[src/rtl/mastermind_game_ctrl_if.sv]
// Button/secret inputs and game-state outputs of the Mastermind controller.
// The master side (stimulus/keypad logic) drives the buttons and secret;
// the slave side (the controller) drives the board and state outputs.
interface mastermind_game_ctrl_if #(
    parameter int ROWS = 6,
    parameter int COLS = 4
);
    logic                     start;
    logic                     btn_left;
    logic                     btn_right;
    logic                     btn_up;
    logic                     btn_down;
    logic                     btn_enter;
    logic [COLS*3-1:0]        secret;
    logic [ROWS*COLS*3-1:0]   matrix_flat;
    logic [ROWS*6-1:0]        feedback_flat;
    logic [2:0]               guess_num;
    logic [1:0]               cursor;
    logic                     q_Idle;
    logic                     q_Input;
    logic                     q_Check;
    logic                     q_Win;
    logic                     q_Lose;
    logic [COLS*3-1:0]        reveal;

    modport master (
        output start, btn_left, btn_right, btn_up, btn_down, btn_enter, secret,
        input  matrix_flat, feedback_flat, guess_num, cursor,
               q_Idle, q_Input, q_Check, q_Win, q_Lose, reveal
    );

    modport slave (
        input  start, btn_left, btn_right, btn_up, btn_down, btn_enter, secret,
        output matrix_flat, feedback_flat, guess_num, cursor,
               q_Idle, q_Input, q_Check, q_Win, q_Lose, reveal
    );
endinterface

[src/rtl/mastermind_game_ctrl.sv]
// Mastermind game-state writer: owns the guess matrix, attempt index, cursor
// and per-row exact/partial feedback read by the VGA renderer.
module mastermind_game_ctrl #(
    parameter int ROWS = 6,
    parameter int COLS = 4,
    parameter int NCOL = 6
) (
    input  logic                      clk,
    input  logic                      reset,
    mastermind_game_ctrl_if.slave     bus
);
    localparam int RW = COLS * 3;

    // One-hot encoding so each q_ flag is a single state bit.
    typedef enum logic [4:0] {
        ST_IDLE  = 5'b10000,
        ST_INPUT = 5'b01000,
        ST_CHECK = 5'b00100,
        ST_WIN   = 5'b00010,
        ST_LOSE  = 5'b00001
    } state_t;

    state_t                 r_state,     w_state_nxt;
    logic [ROWS*RW-1:0]     r_matrix,    w_matrix_nxt;
    logic [ROWS*6-1:0]      r_feedback,  w_feedback_nxt;
    logic [2:0]             r_guess_num, w_guess_num_nxt;
    logic [1:0]             r_cursor,    w_cursor_nxt;
    logic [RW-1:0]          r_secret,    w_secret_nxt;
    logic [RW-1:0]          r_reveal,    w_reveal_nxt;

    logic [RW-1:0]          w_row;
    logic [2:0]             w_slot, w_slot_up, w_slot_dn;
    logic                   w_row_full;
    logic [2:0]             w_exact, w_match, w_partial;
    logic [2:0]             w_cnt_g, w_cnt_s;

    // Select the active row and the slot under the cursor; precompute edits.
    always_comb begin
        w_row      = '0;
        w_slot     = '0;
        w_row_full = 1'b1;
        for (int unsigned r = 0; r < ROWS; r++)
            if (r_guess_num == 3'(r)) w_row = r_matrix[r*RW +: RW];
        for (int unsigned c = 0; c < COLS; c++) begin
            if (r_cursor == 2'(c)) w_slot = w_row[c*3 +: 3];
            if (w_row[c*3 +: 3] == 3'd0) w_row_full = 1'b0;
        end
        w_slot_up = (w_slot >= 3'(NCOL)) ? 3'd1 : w_slot + 3'd1;
        w_slot_dn = (w_slot <= 3'd1) ? 3'(NCOL) : w_slot - 3'd1;
    end

    // Score the active row: exact positions, and colour overlap via per-colour minimum counts.
    always_comb begin
        w_exact = '0;
        w_match = '0;
        w_cnt_g = '0;
        w_cnt_s = '0;
        for (int unsigned c = 0; c < COLS; c++)
            if (w_row[c*3 +: 3] == r_secret[c*3 +: 3]) w_exact = w_exact + 3'd1;
        for (int unsigned k = 1; k <= NCOL; k++) begin
            w_cnt_g = '0;
            w_cnt_s = '0;
            for (int unsigned c = 0; c < COLS; c++) begin
                if (w_row[c*3 +: 3] == 3'(k))    w_cnt_g = w_cnt_g + 3'd1;
                if (r_secret[c*3 +: 3] == 3'(k)) w_cnt_s = w_cnt_s + 3'd1;
            end
            w_match = w_match + ((w_cnt_g < w_cnt_s) ? w_cnt_g : w_cnt_s);
        end
        w_partial = w_match - w_exact;
    end

    // Next-state and datapath updates; start overrides every other input.
    always_comb begin
        w_state_nxt     = r_state;
        w_matrix_nxt    = r_matrix;
        w_feedback_nxt  = r_feedback;
        w_guess_num_nxt = r_guess_num;
        w_cursor_nxt    = r_cursor;
        w_secret_nxt    = r_secret;
        w_reveal_nxt    = r_reveal;
        if (bus.start) begin
            for (int unsigned c = 0; c < COLS; c++)
                w_secret_nxt[c*3 +: 3] =
                    (bus.secret[c*3 +: 3] == 3'd0 || bus.secret[c*3 +: 3] == 3'd7)
                    ? 3'd1 : bus.secret[c*3 +: 3];
            w_matrix_nxt    = '0;
            w_feedback_nxt  = '0;
            w_guess_num_nxt = '0;
            w_cursor_nxt    = '0;
            w_reveal_nxt    = '0;
            w_state_nxt     = ST_INPUT;
        end else begin
            unique case (r_state)
                ST_INPUT: begin
                    if (bus.btn_enter) begin
                        if (w_row_full) w_state_nxt = ST_CHECK;
                    end else if (bus.btn_up || bus.btn_down) begin
                        for (int unsigned r = 0; r < ROWS; r++)
                            for (int unsigned c = 0; c < COLS; c++)
                                if (r_guess_num == 3'(r) && r_cursor == 2'(c))
                                    w_matrix_nxt[(r*COLS + c)*3 +: 3] =
                                        bus.btn_up ? w_slot_up : w_slot_dn;
                    end else if (bus.btn_left) begin
                        w_cursor_nxt = r_cursor - 2'd1;
                    end else if (bus.btn_right) begin
                        w_cursor_nxt = r_cursor + 2'd1;
                    end
                end
                ST_CHECK: begin
                    for (int unsigned r = 0; r < ROWS; r++)
                        if (r_guess_num == 3'(r))
                            w_feedback_nxt[r*6 +: 6] = {w_partial, w_exact};
                    if (w_exact == 3'(COLS)) begin
                        w_state_nxt  = ST_WIN;
                        w_reveal_nxt = r_secret;
                    end else if (r_guess_num == 3'(ROWS - 1)) begin
                        w_state_nxt  = ST_LOSE;
                        w_reveal_nxt = r_secret;
                    end else begin
                        w_guess_num_nxt = r_guess_num + 3'd1;
                        w_cursor_nxt    = '0;
                        w_state_nxt     = ST_INPUT;
                    end
                end
                default: ;
            endcase
        end
    end

    // State and game registers with asynchronous clear.
    always_ff @(posedge clk or posedge reset) begin
        if (reset) begin
            r_state     <= ST_IDLE;
            r_matrix    <= '0;
            r_feedback  <= '0;
            r_guess_num <= '0;
            r_cursor    <= '0;
            r_secret    <= '0;
            r_reveal    <= '0;
        end else begin
            r_state     <= w_state_nxt;
            r_matrix    <= w_matrix_nxt;
            r_feedback  <= w_feedback_nxt;
            r_guess_num <= w_guess_num_nxt;
            r_cursor    <= w_cursor_nxt;
            r_secret    <= w_secret_nxt;
            r_reveal    <= w_reveal_nxt;
        end
    end

    assign bus.matrix_flat   = r_matrix;
    assign bus.feedback_flat = r_feedback;
    assign bus.guess_num     = r_guess_num;
    assign bus.cursor        = r_cursor;
    assign bus.reveal        = r_reveal;
    assign bus.q_Idle        = (r_state == ST_IDLE);
    assign bus.q_Input       = (r_state == ST_INPUT);
    assign bus.q_Check       = (r_state == ST_CHECK);
    assign bus.q_Win         = (r_state == ST_WIN);
    assign bus.q_Lose        = (r_state == ST_LOSE);
endmodule

[src/flat_wrapper.sv]
// flat-port wrapper written by rule: the top's interface ports become plain ports
module mastermind_game_ctrl_flat 
#(
    parameter int ROWS = 6,
    parameter int COLS = 4,
    parameter int NCOL = 6
)
  (clk, reset, bus_start, bus_btn_left, bus_btn_right, bus_btn_up, bus_btn_down, bus_btn_enter, bus_secret, bus_matrix_flat, bus_feedback_flat, bus_guess_num, bus_cursor, bus_q_Idle, bus_q_Input, bus_q_Check, bus_q_Win, bus_q_Lose, bus_reveal);
  mastermind_game_ctrl_if #(.ROWS(ROWS), .COLS(COLS)) bus_i ();
  input  logic clk;
  input  logic reset;
  input wire logic [$bits(bus_i.start)-1:0] bus_start;
  input wire logic [$bits(bus_i.btn_left)-1:0] bus_btn_left;
  input wire logic [$bits(bus_i.btn_right)-1:0] bus_btn_right;
  input wire logic [$bits(bus_i.btn_up)-1:0] bus_btn_up;
  input wire logic [$bits(bus_i.btn_down)-1:0] bus_btn_down;
  input wire logic [$bits(bus_i.btn_enter)-1:0] bus_btn_enter;
  input wire logic [$bits(bus_i.secret)-1:0] bus_secret;
  output wire logic [$bits(bus_i.matrix_flat)-1:0] bus_matrix_flat;
  output wire logic [$bits(bus_i.feedback_flat)-1:0] bus_feedback_flat;
  output wire logic [$bits(bus_i.guess_num)-1:0] bus_guess_num;
  output wire logic [$bits(bus_i.cursor)-1:0] bus_cursor;
  output wire logic [$bits(bus_i.q_Idle)-1:0] bus_q_Idle;
  output wire logic [$bits(bus_i.q_Input)-1:0] bus_q_Input;
  output wire logic [$bits(bus_i.q_Check)-1:0] bus_q_Check;
  output wire logic [$bits(bus_i.q_Win)-1:0] bus_q_Win;
  output wire logic [$bits(bus_i.q_Lose)-1:0] bus_q_Lose;
  output wire logic [$bits(bus_i.reveal)-1:0] bus_reveal;
  assign bus_i.start = bus_start;
  assign bus_i.btn_left = bus_btn_left;
  assign bus_i.btn_right = bus_btn_right;
  assign bus_i.btn_up = bus_btn_up;
  assign bus_i.btn_down = bus_btn_down;
  assign bus_i.btn_enter = bus_btn_enter;
  assign bus_i.secret = bus_secret;
  assign bus_matrix_flat = bus_i.matrix_flat;
  assign bus_feedback_flat = bus_i.feedback_flat;
  assign bus_guess_num = bus_i.guess_num;
  assign bus_cursor = bus_i.cursor;
  assign bus_q_Idle = bus_i.q_Idle;
  assign bus_q_Input = bus_i.q_Input;
  assign bus_q_Check = bus_i.q_Check;
  assign bus_q_Win = bus_i.q_Win;
  assign bus_q_Lose = bus_i.q_Lose;
  assign bus_reveal = bus_i.reveal;
  mastermind_game_ctrl #(.ROWS(ROWS), .COLS(COLS), .NCOL(NCOL)) u_core (.clk(clk), .reset(reset), .bus(bus_i));
endmodule
[config.mk]
export PLATFORM = asap7
export DESIGN_NAME = mastermind_game_ctrl_flat
export DESIGN_NICKNAME = d
export VERILOG_FILES = /design/src/rtl/mastermind_game_ctrl_if.sv /design/src/rtl/mastermind_game_ctrl.sv /design/src/flat_wrapper.sv
export SDC_FILE = /design/constraint.sdc
export NUM_CORES = 1
export LEC_CHECK = 0
export ABC_AREA = 1
export BUFFER_PORTS_ARGS = -buffer_cell BUFx2_ASAP7_75t_R
export CAP_MARGIN = 40
export CORE_UTILIZATION = 25
export CORNER = TC
export CTS_CLUSTER_SIZE = 30
export DETAILED_ROUTE_END_ITERATION = 6
export PLACE_DENSITY = 0.4
export SYNTH_ARGS = -nofsm -noshare
export SYNTH_HDL_FRONTEND = slang
export SYNTH_SLANG_ARGS = --single-unit
export TNS_END_PERCENT = 20
[constraint.sdc]
# times in ps, capacitances in fF
create_clock -name clk -period 1060 [get_ports clk]
set_input_delay 159 -clock clk [delete_from_list [all_inputs] [get_ports clk]]
set_output_delay 159 -clock clk [all_outputs]
set_load 1 [all_outputs]
==> flow_summary_export.csv <==
group,metric,value,unit
critical_path,required,1120,ps
placed_design,dpl.hpwl,3500,um
clock_network,numCtsBuffers,17,
routing,num_vias,11600,
power,seqPwrFrac,18.4,%
routing,drc,0,
synth,synth_area_leaders,"DFFASRHQNx1, AO21x1, NOR2x1, INVx1, AND2x2",
routing,wl_m2,1810,um
clock_network,cts.repair.resized,0,
sta,drv_slew,0,
power,ir_worst_vdd,3.15,mV
floorplanning,die_h,27.0,um
critical_path,endpoint_kind,"flip-flop",
global_routing,grt-ovfl-total,0,
clock_network,htree_num_levels,4,
layout,drive_gt1_share,24.9,%
min_path,hold_class,"flip-flop to flip-flop",
clock_network,cts_root_buf,"BUFx8",
placed_design,pre_cts_ws,100,ps
routing,drtIter0Drc,207,
sta,clock_skew,13.5,ps
power,powerDensity,7870,mW/mm^2
layout,num_antenna_cells,0,
global_routing,track_usage,7.55,%
routing,wl_m4,246,um
synth,yosysUniqueCellTypes,42,
clock_network,holdBufCountCts,0,
critical_path,critPathMaxFanout,10,
power,clockPowerShare,14.1,%
layout,layout.nets,1587,
power,power,1.45,mW
global_routing,grt_pass1_vias,10900,
routing,routed_via_density,6.63,
clock_network,clk_path_buf_depth,2,
routing,avgRoutedWirePerCell,2.57,um
sta,tns,0,ps
sta,hold-worst-slack,66.2,ps
clock_network,cts_tree,"done",
synth,synth_warnings,1,
power,leakagePower,132,nW
clock_network,clock-sinks,142,
routing,totalWireLength,4510,um
routing,dr_wl_m3,2330,um
layout,area_delta_synth_final,18.0,%
layout,utilization,29.7,%
critical_path,critical_path_class,"flip-flop to flip-flop",
critical_path,critPathSlowestCell,"FAx1",
sta,setup_slack,109,ps
routing,highest_layer,"M7",
sta,slew_headroom,26.1,%
clock_network,clock_latency,89,ps
sta,min_period_over_period,89.7,%
placed_design,dp_cells,1720,
sta,setup_viol,0,
global_routing,grt_pass1_wl,6610,um
layout,stdcell_area,184,um^2
synth,yosysSeqAreaShare,34.5,%
floorplanning,core-area,620,um^2
layout,layout_common_cells,"INVx1, BUFx2, AO21x1, DFFASRHQNx1, TIEHIx1",
power,p_sw,0.711,mW
layout,instances_no_fill,1753,
power,cell_internal_pwr,0.738,mW
power,switching_share,49.0,%
critical_path,path_common_cell,"NAND2x1",
floorplanning,io-pin-count,150,
sta,hold_violations,0,
routing,route.antenna.remaining_nets,0,
run,cap_violations,0,
power,p_comb_share,67.5,%
floorplanning,start_util,25.2,%
clock_network,path_clk_slew,14,ps
sta,rsz0062_at_grt,"false",
layout,mostFrequentLayoutCell,"INVx1",
synth,avgSynthCellArea,0.122,um^2
critical_path,critical-path-max-stage-delay,78,ps
sta,finalCriticalPeriod,951,ps
floorplanning,die_x,27.0,um
outcome,status,"finished, final reports clean",
critical_path,worstSetupStartpointType,"flip-flop",
sta,fmax,1050,MHz
floorplanning,rows,92,
synth,syn_area,156,um^2
placed_design,globalplace.congestion,0.571,
placed_design,port_buffers,149,
global_routing,grt_max_degree,86,
floorplanning,dieArea,728,um^2
placed_design,placed_cell_area,176,um^2
routing,firstDrtPassIters,5,
critical_path,arrival,1010,ps
clock_network,postCtsSetupBuffers,0,
sta,tightest_slew,236,ps
synth,synth-seq-cells,142,
synth,synth_top_area_cell,"DFFASRHQNx1",
synth,synth_top_area_share,34.5,%
synth,synth_cells,1274,
layer usage:
| metal | track usage [%] | up-vias |
|---|---|---|
| M2 | 16.3 | 6648 |
| M6 | 0 | 4 |
| M5 | 1.82 | 6 |
| M7 | 0 | - |
| M3 | 16.1 | 442 |
| M1 | - | 4387 |
| M4 | 2.42 | 127 |
cells in the mapped netlist:
cell type    count
INVx1          264
AO21x1         142
DFFASRHQNx1    142
NOR2x1         137
AND2x2         102
AND3x1          95
NAND2x1         82
NAND3x1         37
XOR2x2          34
AOI21x1         31
NOR3x1          27
BUFx2           25
OAI21x1         24
OR3x1           18
OA21x2          12
FAx1            11
BUFx3           10
XNOR2x2          9
NAND3x2          8
AO22x1           7
AO32x1           7
AND4x1           6
INVx2            6
NAND2x2          5
NOR2x2           5
OA211x2          5
OA22x2           3
AND5x1           2
BUFx4f           2
MAJx2            2
NOR3x2           2
XOR2x1           2
AND2x4           1
AND3x2           1
AOI221x1         1
AOI22x1          1
BUFx12f          1
INVx3            1
OAI22x1          1
OR2x2            1
OR4x1            1
TIEHIx1          1
final timing paths:
path / startpoint / cells after the start / slack (ps) / end
worst max register to register: u_core.bus.guess_num[1] / 29 / 109 / u_core.bus.feedback_flat[35]
worst max-delay path: u_core.bus.guess_num[1] / 29 / 109 / u_core.bus.feedback_flat[35]
min in group asynchronous: reset / 2 / 100 / u_core.bus.matrix_flat[59]
worst min register to register: u_core.r_state[4] / 1 / 66 / u_core.r_state[4]
max in group asynchronous: reset / 4 / 774 / u_core.r_secret[10]
worst min-delay path: u_core.r_state[4] / 1 / 66 / u_core.r_state[4]
power by group through the flow:
stage,clock [mW],sequential [mW],combinational [mW]
2_1_floorplan,0,0.262,0.819
3_3_place_gp,0,0.271,0.985
3_5_place_dp,0,0.271,0.991
4_1_cts,0.207,0.268,0.993
5_1_grt,0.213,0.271,1.04
6_report,0.204,0.267,0.978
registers in the layout (all words and copies together), names as in the netlist:
register and cells:
u_core.bus.matrix_flat 72, u_core.bus.feedback_flat 36, u_core.bus.reveal 12, u_core.bus.cursor 2, u_core.r_state 5, u_core.bus.guess_num 3
u_core.r_secret 12
worst max-delay path, delay by kind of cell, from the launching register on:
family | cells | cell delay (ps)
DFF | 1 | 74
AOI/OAI and AO/OA | 5 | 100
and+or+nand+nor | 14 | 339
buffers and inverters | 5 | 139
adders and majority gates | 3 | 203
xor gates and xnor gates | 2 | 65
kinds of logic after synthesis:
kind of cell	after synthesis	synth area share (%)
other cells	1	0.0280
simple gates	530	34.5
buf+inv	309	9.72
xor+xnor	45	4.65
fa+ha+maj	13	1.61
flops	142	34.5
compound gates	234	14.9
area by class of cell:
| class | count | area [um^2] |
|---|---|---|
| timing repair buffer | 160 | 12.3 |
| tie | 142 | 6.21 |
| fill | 3049 | 436 |
| sequential | 142 | 53.8 |
| inverter | 271 | 12.0 |
| clock buffer | 19 | 5.69 |
| clock inverter | 13 | 1.69 |
| multi-input combinational | 822 | 87.0 |
| tap | 184 | 5.37 |
Power figures use the tool's default switching activity.
